==> src/rtl/cpu_pkg.sv <==
// Shared definitions for the multicycle CPU's iterative arithmetic units (div_unit, mult_unit).
package cpu_pkg;

    localparam int CPU_WIDTH = 32;
    localparam int CNT_W     = $clog2(CPU_WIDTH) + 1;

    typedef enum logic [1:0] {
        DIV_IDLE = 2'd0,
        DIV_CALC = 2'd1,
        DIV_FIX  = 2'd2,
        DIV_DONE = 2'd3
    } div_state_t;

endpackage

==> src/rtl/div_step.sv <==
// One restoring-division step: shift in the next dividend bit, trial-subtract, keep or restore.
module div_step #(
    parameter int WIDTH = 32
) (
    input  logic [WIDTH:0]   i_rem,
    input  logic             i_dvd_bit,
    input  logic [WIDTH-1:0] i_dvsr,
    output logic [WIDTH:0]   o_rem,
    output logic             o_qbit
);

    logic        [WIDTH+1:0] w_shift;
    logic signed [WIDTH+1:0] w_diff;

    // Two guard bits keep the trial difference's sign unambiguous for any magnitude.
    always_comb begin
        w_shift = {i_rem, i_dvd_bit};
        w_diff  = signed'(w_shift) - signed'({2'b00, i_dvsr});
        o_qbit  = ~w_diff[WIDTH+1];
        o_rem   = o_qbit ? w_diff[WIDTH:0] : w_shift[WIDTH:0];
    end

endmodule

==> src/rtl/div_unit.sv <==
// Multi-cycle signed divider for MIPS div: one quotient bit per cycle on magnitudes,
// signs applied in a final fix-up cycle. Quotient goes to LO, remainder to HI.
module div_unit
    import cpu_pkg::*;
#(
    parameter int WIDTH = CPU_WIDTH
) (
    input  logic             clock,
    input  logic             reset,
    input  logic             start,
    input  logic [WIDTH-1:0] dividend,
    input  logic [WIDTH-1:0] divisor,
    output logic             busy,
    output logic             done,
    output logic             div_zero,
    output logic [WIDTH-1:0] quotient,
    output logic [WIDTH-1:0] remainder
);

    localparam int ITER_W = $clog2(WIDTH) + 1;

    div_state_t         r_state;
    div_state_t         w_next;
    logic               r_sign_dvd;
    logic               r_sign_dvsr;
    logic [WIDTH-1:0]   r_dvd;
    logic [WIDTH-1:0]   r_dvsr;
    logic [WIDTH:0]     r_prem;
    logic [ITER_W-1:0]  r_cnt;
    logic               r_done;
    logic               r_div_zero;
    logic [WIDTH-1:0]   r_quo;
    logic [WIDTH-1:0]   r_rem;
    logic [WIDTH:0]     w_step_rem;
    logic               w_qbit;
    logic               w_last;
    logic               w_dvsr_zero;

    function automatic logic [WIDTH-1:0] neg_if(input logic neg, input logic [WIDTH-1:0] v);
        return neg ? (~v + WIDTH'(1)) : v;
    endfunction

    assign w_last      = (r_cnt == ITER_W'(WIDTH - 1));
    assign w_dvsr_zero = (divisor == '0);

    div_step #(
        .WIDTH (WIDTH)
    ) u_step (
        .i_rem     (r_prem),
        .i_dvd_bit (r_dvd[WIDTH-1]),
        .i_dvsr    (r_dvsr),
        .o_rem     (w_step_rem),
        .o_qbit    (w_qbit)
    );

    always_comb begin
        w_next = r_state;
        case (r_state)
            DIV_IDLE: if (start) w_next = w_dvsr_zero ? DIV_DONE : DIV_CALC;
            DIV_CALC: if (w_last) w_next = DIV_FIX;
            DIV_FIX:  w_next = DIV_DONE;
            DIV_DONE: w_next = DIV_IDLE;
            default:  w_next = DIV_IDLE;
        endcase
    end

    always_ff @(posedge clock or negedge reset) begin
        if (!reset) r_state <= DIV_IDLE;
        else        r_state <= w_next;
    end

    // r_dvd doubles as the quotient shift register: dividend bits leave the top as quotient bits enter the bottom.
    always_ff @(posedge clock or negedge reset) begin
        if (!reset) begin
            r_sign_dvd  <= 1'b0;
            r_sign_dvsr <= 1'b0;
            r_dvd       <= '0;
            r_dvsr      <= '0;
            r_prem      <= '0;
            r_cnt       <= '0;
            r_done      <= 1'b0;
            r_div_zero  <= 1'b0;
            r_quo       <= '0;
            r_rem       <= '0;
        end else begin
            r_done <= (r_state == DIV_DONE);
            case (r_state)
                DIV_IDLE: begin
                    if (start) begin
                        r_sign_dvd  <= dividend[WIDTH-1];
                        r_sign_dvsr <= divisor[WIDTH-1];
                        r_dvd       <= neg_if(dividend[WIDTH-1], dividend);
                        r_dvsr      <= neg_if(divisor[WIDTH-1], divisor);
                        r_prem      <= '0;
                        r_cnt       <= '0;
                        r_div_zero  <= w_dvsr_zero;
                    end
                end
                DIV_CALC: begin
                    r_prem <= w_step_rem;
                    r_dvd  <= {r_dvd[WIDTH-2:0], w_qbit};
                    r_cnt  <= r_cnt + ITER_W'(1);
                end
                DIV_FIX: begin
                    r_quo <= neg_if(r_sign_dvd ^ r_sign_dvsr, r_dvd);
                    r_rem <= neg_if(r_sign_dvd, r_prem[WIDTH-1:0]);
                end
                default: ;
            endcase
        end
    end

    assign busy      = (r_state != DIV_IDLE) || r_done;
    assign done      = r_done;
    assign div_zero  = r_div_zero;
    assign quotient  = r_quo;
    assign remainder = r_rem;

endmodule

==> config.mk <==
export PLATFORM = ihp-sg13g2
export DESIGN_NAME = div_unit
export DESIGN_NICKNAME = d
export VERILOG_FILES = /design/src/rtl/cpu_pkg.sv /design/src/rtl/div_step.sv /design/src/rtl/div_unit.sv
export SDC_FILE = /design/constraint.sdc
export NUM_CORES = 1
export LEC_CHECK = 0
export ABC_AREA = 1
export BUFFER_PORTS_ARGS = -buffer_cell sg13g2_buf_2
export CAP_MARGIN = 20
export CORE_MARGIN = 24
export CORE_UTILIZATION = 24
export DETAILED_ROUTE_END_ITERATION = 12
export PLACE_DENSITY = 0.42
export SLEW_MARGIN = 10
export SYNTH_ARGS = -nofsm -noshare
export SYNTH_HDL_FRONTEND = slang
export SYNTH_SLANG_ARGS = --single-unit
==> constraint.sdc <==
create_clock -name clock -period 5.4 [get_ports clock]
set_input_delay 0.27 -clock clock [delete_from_list [all_inputs] [get_ports clock]]
set_output_delay 0.27 -clock clock [all_outputs]
set_load 0.005 [all_outputs]
# [Yosys cells after proc, flatten, opt, wreduce, memory -nomap -nowiden]
# Cells that the tools add are included.
# Widths: inputs -> output; s select.
[totals] output_inout_bits=67 n_memories=0 ff_bits=173 word_cells=52 latchBits=0 rom_bits=0 ram_bits=0
[op_classes] order_cmp=0 n_shift=0 bitwise_logic=6 n_mux=15 multipliers=0 reduce_logical=8 n_eq_ne=6 n_addsub=6 n_div=0
[ops] cell="$mux 32" n=5
[ops] cell="$add 32x1->32 const B" n=4
[ops] cell="$not 32->32" n=4
[ops] cell="$mux 33" n=2
[ops] cell="$pmux 33 s2" n=1
[ops] cell="$pmux 32 s2" n=1
[ops] cell="$sub 34x33->34" n=1
[ops] cell="$logic_not 32->1" n=1
[ops] cell="$pmux 6 s2" n=1
[ops] cell="$pmux 2 s4" n=1
[ops] cell="$add 6x1->6 const B" n=1
[ops] cell="$eq 6x5->1 const B" n=1
[ops] cell="$mux 2" n=3
[ops] cell="$mux 6" n=1
[ops] cell="$reduce_and 2->1" n=3
[ops] cell="$eq 2x2->1 const B" n=2
[ops] cell="$ne 2x2->1 const B" n=2
[ops] cell="$reduce_bool 2->1" n=2
[ops] cell="$eq 2x1->1 const B" n=1
[ops] cell="$logic_not 2->1" n=1
[ops] cell="$logic_or 1x1->1" n=1
[ops] cell="$not 1->1" n=1
[ops] cell="$xor 1x1->1" n=1

# [Depth between registers and ports, before layout]
# Gate-level depths: netlist (run 1).
[depth] word_depth=5 ltp_mapped=39 depth_no_buf=36

# [By module]
# From an unflattened synthesis (run 1), not the netlist that was laid out.
[unflattened] hier_cells=1546 area_unflattened_um2=20578.4
[modules_own_cells] mod="div_unit" seq_area_each_um2=8475.1 area_each_um2=17009.9 n_inst=1 cells_per_inst=1163
[modules_own_cells] mod="div_step" seq_area_each_um2=0.0 area_each_um2=3568.4 n_inst=1 cells_per_inst=383

# [Worst setup path after synthesis (run 1)]
# No wires, ideal clock.
[synth_timing] path_kind="input to register" startpoint="in divisor[2]" endpoint="reg r_dvsr[30]" required_time_ps=5277 setup_time_ps=123 path_buffers=0 path_stages=28 setup_slack_ps=2711 arrival_ps=2566 cell_sequence="inv_1 > nand3_1 > nand2b_1 > nor4_2 > nand3b_1 > nor2_2 > inv_1 > nor3_1 > nand2b_2 > nor2_2 > inv_1 > nor2_2 > inv_2 > nor3_1 > nand2b_2 > nor2_2 > inv_2 > nor2_1 > inv_2 > nor3_2 > nand2b_2 > nor3_1 > nand2b_2 > nor2_2 > nand3_1 > o21ai_1 > xor2_1 > a21oi_1"
[synth_via] elab_chain_len=3
[synth_rtl] item="from (decl)" line="div_unit.sv:12" text="input logic [WIDTH-1:0] divisor,"
[synth_rtl] item="$not 32->32" line="div_unit.sv:40" text="return neg ? (~v + WIDTH'(1)) : v;"
[synth_rtl] item="$add 32x1->32" line="div_unit.sv:40"
[synth_rtl] item="$mux 32" line="div_unit.sv:40"
[synth_rtl] item="to (signal assigned)" line="div_unit.sv:93" text="r_dvsr <= neg_if(divisor[WIDTH-1], divisor);"
[synth_rtl] item="to (decl)" line="div_unit.sv:27" text="logic [WIDTH-1:0] r_dvsr;"
# No other way between the ends.
# A chain may end at the register's enable or synchronous reset.

# [Worst setup path after layout (run 1)]
[layout_timing] startpoint="reg r_prem[0]" endpoint="reg r_prem[22]"
[layout_via] elab_chain_len=3
[layout_rtl] item="from (decl)" line="div_unit.sv:28" text="logic [WIDTH:0] r_prem;"
[layout_rtl] item="from (signal assigned)" line="div_unit.sv:100" text="r_prem <= w_step_rem;"
[layout_rtl] item="$sub 34x33->34" line="div_step.sv:18" text="w_diff = signed'(w_shift) - signed'({2'b00, i_dvsr});"
[layout_rtl] item="$mux 33" line="div_step.sv:20" text="o_rem = o_qbit ? w_diff[WIDTH:0] : w_shift[WIDTH:0];"
[layout_rtl] item="$pmux 33 s2" line="div_unit.sv:87" text="case (r_state)"
# No other way between the ends.

==> results of run 1 <==
cell type report:
cell class                 count  area share [%]
clock inverter                13           0.302
multi-input combinational   1033            41.4
timing repair buffer         240            8.47
clock buffer                  49            9.50
inverter                     156            4.06
sequential                   173            36.2
Yosys cell counts (all sizes together):
library cell / n
a21o: 10
a21oi: 155
a221oi: 1
a22oi: 7
and2: 3
buf: 69
dfrbpq: 173
inv: 156
nand2: 226
nand2b: 19
nand3: 67
nand3b: 5
nand4: 12
nor2: 233
nor2b: 11
nor3: 17
nor4: 3
o21ai: 117
or2: 2
xnor2: 118
xor2: 27
power breakdown:
| group | total (W) | switching, W | internal (W) |
|---|---|---|---|
| clock network | 0.00185 | 0.000525 | 0.00132 |
| registers | 0.00171 | 0 | 0.00171 |
| logic | 0.0000911 | 0.0000554 | 0.0000355 |
sequential cells by signal, summed over array words and instances (netlist names), 2 cells and up:
signal and flops:
remainder 32, r_state 2, r_prem 33, r_cnt 6, quotient 32, r_dvd 32, r_dvsr 32
final timing paths:
check / end / slack (ps) / depth (start not counted)
setup / recovery: r_prem[22] / 2090 / 39
hold / removal: r_dvsr[19] / 190 / 3
setup reg to reg: r_prem[22] / 2090 / 39
hold reg to reg: r_cnt[4] / 290 / 2
max in group asynchronous: quotient[23] / 4110 / 5
min in group asynchronous: r_prem[24] / 270 / 1
stage by stage:
step           total power, W  hold slack, ps  cells  setup WS [ps]
3_5_place_dp          0.00182             280   1602           1880
3_3_place_gp          0.00182             280   1602           1900
2_1_floorplan         0.00176             261   1431           2710
5_1_grt               0.00375             165   1664           1640
4_1_cts               0.00368             154   1664           2030
6_report              0.00365             195   1664           2090
cell families after synthesis:
logic type             share of synthesized area (%)
AND/OR/NAND/NOR                                 24.5
AO/OA/AOI/OAI                                   13.4
buffers and inverters                           9.24
flip-flops                                      42.3
XOR/XNOR                                        10.5
critical path: cells and delay by family (launching register included):
family                 cells  cell delay [ps]
DFF                        1              270
and+or+nand+nor           33             2270
AOI/OAI and AO/OA          1               70
buffers and inverters      5              580
layer usage:
metal	vias up	share of wire, %	track usage, %
Metal5	-	0	0
Metal4	0	0.35	0
Metal3	36	50	9.91
Metal2	4252	50	12.0
Metal1	5167	-	-
==> qor.yml, run 1 <==
status: "finished with violations"
violations: "max-fanout violations"
viasPerCell: 5.68
path_max_fanout: 8
dr_wl_metal3_um: 23100
max_clock_freq_mhz: 302
tightest_slew_ps: 611
synth_area_um2: 20000
final.period_utilization_pct: 61.3
grt_overflow_total: 0
h-tree-depth: 5
die_w_um: 337
grt_max_degree: 17
clockRootBuffer: "buf_16"
synthTopCellsByArea: "dfrbpq_1 (42%), xnor2_1 (8.6%), nand2_1 (7.8%), nor2_1 (7.8%), a21oi_1 (7.0%)"
io_buffers: 133
fp.dieH_um: 337
yosysUniqueCellTypes: 34
hold_path.class: "primary input to register"
yosysTopAreaCell: "dfrbpq_1"
drive_gt1_share_pct: 15.9
yosysWarningCount: 1
fin_tns_setup_ps: 0
ys_seq_elements: 173
post-route-drc-count: 0
metal4_length_um: 163
grt_pass1_wl_um: 70400
dieArea_um2: 113000
power_density_nw_per_um2: 156
postCtsHoldBufs: 0
synth_top_area_share_pct: 42.3
regArea_um2: 8480
worstSkewPairLatency_ps: 300
crit_arrival_ps: 3490
finClkSkew_ps: 3.77
first_global_vias: 10200
cts_tree: "done"
cp_common_cell: "nand2_1"
min_from: "divisor[19]"
clkTransAtPathRegs_ps: 20
cellLeakagePower_nw: 3750
coreArea_um2: 81800
irDropWorstVdd_v: 0.00405
slew_headroom_pct: 75.6
dp_hpwl_um: 37500
avgSynthCellArea_um2: 14.0
crit_type: "register to register"
min_period_ps: 3310
utilization_pct: 28.6
finalSetupViolCount: 0
metal2Wirelength_um: 23400
critical-path-max-stage-delay_ps: 270
dpl-instance-area_um2: 21100
cp_data_required_time_ps: 5580
drt-wirelength-per-cell_um: 28.1
num_io_pins: 134
rows: 75
nFillCells: 5653
firstDrtPassIters: 4
multiInputGateArea_um2: 9700
cts_buffers: 49
diodes: 0
vias: 9455
start_kind: "register"
syn_inst: 1431
final_cell_mix: "nand2_1 (214), nor2_1 (214), dfrbpq_1 (173)"
rsz0062_at_grt: "no"
crit_start: "r_prem[0]"
ant_nets: 0
synth_nets: 1498
grt_usage_pct: 5.43
slowest_stage: "dfrbpq_1"
hold_violations: 0
area_delta_synth_final_pct: 16.9
drv_fanout: 1
nets: 1720
rr_startpoint: "r_prem[0]"
post_cts_resized: 0
ys_seq_area_share_pct: 42.3
antenna_found_initial: 0
cap_violations: 0
drt-total-wl_um: 46700
fin_area_um2: 23400
place.gp.congestion: 0.497
taps: 0
start_util_pct: 24.5
clock_sinks: 173
cts_setup_buffers: 0
cts_buffer_depth: 3
slew_viol_final: 0
drt_iter0_drc: 343
end_kind: "register"
(Power assumes the default switching activity.)
==> run 2: changes to the inputs <==
--- a/config.mk
+++ b/config.mk
@@ -5,13 +5,13 @@
 export SDC_FILE = /design/constraint.sdc
 export NUM_CORES = 1
 export LEC_CHECK = 0
-export ABC_AREA = 1
+export ABC_AREA = 0
 export BUFFER_PORTS_ARGS = -buffer_cell sg13g2_buf_2
 export CAP_MARGIN = 20
 export CORE_MARGIN = 24
 export CORE_UTILIZATION = 24
 export DETAILED_ROUTE_END_ITERATION = 12
-export PLACE_DENSITY = 0.42
+export PLACE_DENSITY = 0.43
 export SLEW_MARGIN = 10
 export SYNTH_ARGS = -nofsm -noshare
 export SYNTH_HDL_FRONTEND = slang
==> constraint.sdc (replaced) <==
create_clock -name clock -period 2.8 [get_ports clock]
set_input_delay 0.14 -clock clock [delete_from_list [all_inputs] [get_ports clock]]
set_output_delay 0.14 -clock clock [all_outputs]
set_load 0.005 [all_outputs]
==> run 2 against run 1 <==
Against the previous run: the run still ends with max-fanout violations unresolved; clock skew rose by 19 ps; combinational power rose to 54 times the previous value; flip-flop and latch count did not move; sequential share of layout area fell by 1.1 points; final cell count fell by 2.3%; die area rose by 2.5%; utilization rose by 0.065 points; total power rose to 3.7 times the previous value; worst hold slack got worse by 120 ps; critical endpoint is now r_prem[4]; largest power group is now registers.
==> qor.yml, run 2 <==
p_total_w: 0.0137  # +270%
grt_pass1_wl_um: 73900  # +4.9%
coreArea_um2: 84100  # +2.9%
rows: 76  # +1.3%
fin_tns_setup_ps: 0  # unchanged
end_kind: "register"
largest_reg_flops: 33  # unchanged
drv_fanout: 1  # unchanged
grt_usage_pct: 5.53  # +0.097 points
io_buffers: 133  # unchanged
cts_tree: "done"
yosysWarningCount: 1  # unchanged
ys_seq_area_share_pct: 41.1  # -1.2 points
h-tree-depth: 5  # unchanged
hold_path.class: "primary input to register"
worstSkewPairLatency_ps: 310  # about the same
dpl_worst_slack_ps: 79.7  # -1800 ps
min_period_ps: 2350  # -959 ps
ys.flop_type: "dfrbpq_1"
clock_sinks: 173  # unchanged
rsz0062_at_grt: "no"
nets: 1682  # -2.2%
drt_iter0_drc: 293  # -15%
clkTransAtPathRegs_ps: 20  # about the same
cts_setup_buffers: 0  # unchanged
status: "finished with violations"
drt-total-wl_um: 49500  # +6.1%
drive_gt1_share_pct: 13.2  # -2.7 points
cp_data_required_time_ps: 2960  # -2620 ps
crit_arrival_ps: 2520  # -970 ps
die_w_um: 341  # +1.2%
grt_max_degree: 17  # unchanged
yosysUniqueCellTypes: 37  # +8.8%
slew_viol_final: 0  # unchanged
irDropWorstVdd_v: 0.0155  # +280%
grt_overflow_total: 0  # unchanged
first_global_vias: 10400  # +1.6%
cellLeakagePower_nw: 3870  # +3.1%
synth_area_um2: 20600  # +2.9%
regMostFlops: "r_prem"
viasPerCell: 6.01  # +5.8%
tightest_slew_ps: 473  # -137 ps
cp_common_cell: "o21ai_1"
crit_type: "register to register"
num_io_pins: 134  # unchanged
critical-path-max-stage-delay_ps: 270  # about the same
setup_slack_ps: 448  # -1640 ps
finalSetupViolCount: 0  # unchanged
finClkSkew_ps: 22.8  # +19.0 ps
vias: 9776  # +3.4%
post-route-drc-count: 0  # unchanged
fp.dieH_um: 341  # +1.2%
avgSynthCellArea_um2: 14.5  # +3.9%
final.period_utilization_pct: 84.0  # +23 points
path_max_fanout: 7  # -1
ant_nets: 0  # unchanged
area_delta_synth_final_pct: 17.0
diodes: 0  # unchanged
yosys.cell_count.top_type: "o21ai_1"
hold_violations: 0  # unchanged
start_util_pct: 24.5  # about the same
slew_headroom_pct: 81.1  # +5.5 points
cts_buffer_depth: 3  # unchanged
antenna_found_initial: 0  # unchanged
layout_commonest_cell: "o21ai_1"
clockRootBuffer: "buf_16"
firstDrtPassIters: 7  # +3
synth_top_area_share_pct: 41.1  # -1.2 points
syn_inst: 1418  # -0.91%
synth_nets: 1485  # -0.87%
synthTopCellsByArea: "dfrbpq_1 (41%), o21ai_1 (11%), nand2_1 (8.5%), xor2_1 (7.7%), xnor2_1 (5.4%)"
drt-wirelength-per-cell_um: 30.4  # +8.5%
start_kind: "register"
final_cell_mix: "o21ai_1 (248), nand2_1 (241), dfrbpq_1 (173)"
path_cells: "nor2b_1 -> nor3_1 -> or3_1 -> o21ai_1 -> a21oi_1 -> nand3_1 -> nand4_1 -> o21ai_1 -> xnor2_1 -> buf_1 -> nand3b_1 -> xor2_1 -> o21ai_1"
dp_hpwl_um: 39900  # +6.6%
post_cts_resized: 0  # unchanged
dieArea_um2: 116000  # +2.5%
slowest_stage: "xnor2_1"
violations: "max-fanout violations"
max_clock_freq_mhz: 425  # +41%
taps: 0  # unchanged
synth_common_cells: "o21ai_1 (248), nand2_1 (241), dfrbpq_1 (173), xor2_1 (109), buf_1 (92)"
cts_buffers: 49  # unchanged
yosysTopAreaCell: "dfrbpq_1"
cap_violations: 0  # unchanged
ys_seq_elements: 173  # unchanged
power_density_nw_per_um2: 568  # +260%
place.gp.congestion: 0.494  # -0.70%
-- run 2: where the power goes --
group / internal [W] / total [W] / switching, W
clock network: 0.00255 / 0.00354 / 0.000984
logic: 0.00219 / 0.00490 / 0.00270
registers: 0.00456 / 0.00526 / 0.000697
-- run 2: logic make-up (layout without fill, tap and decap cells) --
kind of cell / after synthesis / after routing / share of synthesized area [%]
AND/OR/NAND/NOR: 542 / 542 / 23.1
buffers and inverters: 168 / 376 / 6.29
AO/OA/AOI/OAI: 343 / 343 / 15.9
flip-flops: 173 / 173 / 41.1
XOR/XNOR: 186 / 186 / 13.1
multiplexers: 6 / 6 / 0.528
-- run 2: path summary, 6_finish.rpt --
| check | from | cells past startpoint | slack (ps) | endpoint |
|---|---|---|---|---|
| setup / recovery | r_dvsr[6] | 13 | 450 | r_prem[4] |
| hold / removal | divisor[26] | 3 | 80 | r_dvsr[26] |
| setup reg to reg | r_dvsr[6] | 13 | 450 | r_prem[4] |
| hold reg to reg | remainder[8] | 2 | 280 | remainder[8] |
| max in group asynchronous | reset | 4 | 1820 | r_dvsr[0] |
| min in group asynchronous | reset | 1 | 150 | r_prem[15] |
-- run 2: final cells by class --
class | instances | area (um^2)
Sequential cell | 173 | 8480
Clock buffer | 49 | 2220
Inverter | 46 | 250
Timing Repair Buffer | 268 | 2270
Multi-Input combinational cell | 1077 | 10800
Fill cell | 5751 | 60000
Clock inverter | 13 | 70.8
-- run 2: through the flow --
stage	util, %	cell area [um^2]	hold WS, ps	std cells
final	28.7	24100	76.1	1626
after global routing	28.7	24100	13.7	1626
after CTS	28.5	24000	33.4	1618
after detailed placement	25.8	21700	276	1556
after global placement	25.8	21700	273	1556
after floorplan	-	20600	237	1418
-- run 2: timing repair --
item,CTS,global route
hold endpoints to repair,0,7
setup endpoints to repair,0,0
hold buffers,0,8
-- run 2: routing by layer --
layer / vias to the layer above / wire (um) / global-route usage [%] / share of wire, %
Metal1: 5276 / - / - / -
Metal5: - / 20 / 0 / 0.040
Metal4: 4 / 534 / 0.0580 / 1.1
Metal3: 80 / 23500 / 9.69 / 47
Metal2: 4416 / 25400 / 12.6 / 51
-- run 2: worst max-delay path, delay by kind of cell, from the launching register on --
family	cells	cell delay (ps)
xor gates and xnor gates	2	390
AOI/OAI and AO/OA	4	600
and+or+nand+nor	6	800
DFF	1	220
buffers and inverters	1	230
==> run 3: changes to the inputs <==
==> constraint.sdc (replaced) <==
create_clock -name clock -period 2.03 [get_ports clock]
set_input_delay 0.1015 -clock clock [delete_from_list [all_inputs] [get_ports clock]]
set_output_delay 0.1015 -clock clock [all_outputs]
set_load 0.005 [all_outputs]
==> run 3 against run 2 <==
Against the previous run: the flow finishes with violations (max-fanout violations, negative setup slack); global-route usage up 0.35 points; first-iteration DRC count up 42%; register-to-register slack worse by 510 ps; worst hold slack worse by 31 ps; combinational power up 79%; maximum frequency up 13%; clock power up 39%; total power up 51%; non-clock buffer count up 232; via count up 9.5%; sequential share of layout area down 2.9 points; largest cell class unchanged.
==> qor.yml, run 3 (same netlist as run 2, synthesis figures left out) <==
status: "finished with violations"
cts_buffers: 49  # unchanged
die_w_um: 341  # unchanged
layout_commonest_cell: "buf_1"
place.gp.congestion: 0.488  # -1.1%
ff2ff_path_depth: 15  # +2
finalSetupViolCount: 12  # +12
dpl-instance-area_um2: 23200  # +7.0%
crit_end: "remainder[31]"
min_period_ps: 2090  # -261 ps
taps: 0  # unchanged
fin_area_um2: 26400  # +9.2%
io_buffers: 133  # unchanged
coreArea_um2: 84100  # unchanged
rr_startpoint: "r_prem[2]"
grt_usage_pct: 5.88  # +0.35 points
grt_overflow_total: 0  # unchanged
setup_slack_ps: -60.6  # -509 ps
grt_pass1_wl_um: 79000  # +6.9%
finClkSkew_ps: 4.50  # -18.3 ps
cellLeakagePower_nw: 3750  # -3.1%
post-route-drc-count: 0  # unchanged
worstSkewPairLatency_ps: 300  # about the same
largest_reg_flops: 33  # unchanged
fin_tns_setup_ps: -318  # -318 ps
hold_violations: 0  # unchanged
vias: 10700  # +9.5%
clock_sinks: 173  # unchanged
dp_hpwl_um: 42000  # +5.3%
drive_gt1_share_pct: 16.5  # +3.3 points
rr_endpoint: "remainder[31]"
reg2reg_slack_ps: -60  # -510 ps
num_io_pins: 134  # unchanged
cp_data_required_time_ps: 2210  # -750 ps
antenna_found_initial: 0  # unchanged
rsz0062_at_grt: "yes"
end_kind: "register"
grt_max_degree: 17  # unchanged
regMostFlops: "r_prem"
drt_iter0_drc: 416  # +42%
slew_headroom_pct: 79.3  # -1.8 points
start_util_pct: 24.5  # unchanged
area_delta_synth_final_pct: 27.9
start_kind: "register"
final_cell_mix: "buf_1 (317), o21ai_1 (248), nand2_1 (215)"
dieArea_um2: 116000  # unchanged
drt-wirelength-per-cell_um: 28.2  # -7.5%
final.period_utilization_pct: 103  # +19 points
drv_fanout: 1  # unchanged
cap_violations: 0  # unchanged
diodes: 0  # unchanged
power_density_nw_per_um2: 785  # +38%
firstDrtPassIters: 4  # -3
crit_type: "register to register"
fp.dieH_um: 341  # unchanged
drt-total-wl_um: 52300  # +5.7%
path_max_fanout: 3  # -4
cts_buffer_depth: 3  # unchanged
tightest_slew_ps: 518  # +44.9 ps
cts_tree: "done"
irDropWorstVdd_v: 0.00746  # -52%
slew_viol_final: 0  # unchanged
viasPerCell: 5.76  # -4.2%
max_clock_freq_mhz: 478  # +13%
clockRootBuffer: "buf_16"
dpl_worst_slack_ps: -432  # -511 ps
ant_nets: 0  # unchanged
h-tree-depth: 5  # unchanged
hold_path.class: "primary input to register"
crit_arrival_ps: 2270  # -250 ps
crit_start: "r_prem[2]"
nets: 1914  # +14%
clkTransAtPathRegs_ps: 20  # about the same
rows: 76  # unchanged
violations: "max-fanout violations, negative setup slack"
first_global_vias: 11400  # +9.5%
## run 3: changes by cell type in the layout (fill, tap and decap cells not counted), sizes merged
| cell | before | now |
|---|---|---|
| buf | 309 | 543 |
| dlygate4sd3 | 8 | 6 |
## run 3: what timing repair did
action / in CTS / in global routing
resized for setup: 17 / 59
endpoints found under the setup margin: 43 / 57
hold buffers: 6 / 0
pin swaps: 21 / 43
endpoints found under the hold margin: 6 / 0
setup buffers: 26 / 22
## run 3: worst min path at each step
stage | to | cells past startpoint | slack (ps) | start
final | r_dvsr[31] | 4 | 50 | divisor[30]
after global routing | r_dvd[27] | 3 | 9 | dividend[27]
after CTS | r_dvsr[31] | 4 | 2 | divisor[30]
after detailed placement | quotient[12] | 2 | 280 | quotient[12]
after global placement | remainder[3] | 2 | 270 | remainder[3]
after floorplan | div_zero | 0 | 200 | reset
## run 3: area by class of cell
class / count / area [um^2]
repair buffers: 500 / 4300
multi-input cells: 1077 / 11000
clock buffers: 49 / 2220
clock inverters: 13 / 70.8
fillers: 5701 / 57800
flip-flops and latches: 173 / 8500
inverters: 46 / 258
## run 3: report_power, final
part / switching [W] / internal (W) / total [W]
logic: 0.00458 / 0.00419 / 0.00877
clock network: 0.00141 / 0.00352 / 0.00493
registers: 0.000676 / 0.00631 / 0.00699
## run 3: per-layer routing
metal   global-route usage [%]  wire length, um  up-vias
Metal2                    13.4            26400     4858
Metal3                    10.3            25300      101
Metal5                       0                4        -
Metal1                       -                -     5745
Metal4                       0              637        2
## run 3: critical path, cell delays in order (launching register included)
cell,delay [ps]
dfrbpq_1,170
buf_2,80
or3_1,160
or4_1,200
nor3_2,90
buf_1,100
nand2_2,70
or3_1,150
nand2b_2,110
or4_1,220
buf_8,100
nor4_2,130
nand2_1,100
o21ai_1,110
xnor2_1,110
o21ai_1,60
## run 3: metrics by stage
step | util [%] | power, W | instances | hold slack (ps)
after floorplan | - | 0.0125 | 1418 | 199
after global placement | 27.6 | 0.0150 | 1747 | 272
after detailed placement | 27.6 | 0.0150 | 1747 | 275
after CTS | 30.8 | 0.0201 | 1841 | 1.61
after global routing | 31.3 | 0.0220 | 1858 | 9.30
final | 31.3 | 0.0207 | 1858 | 45.3
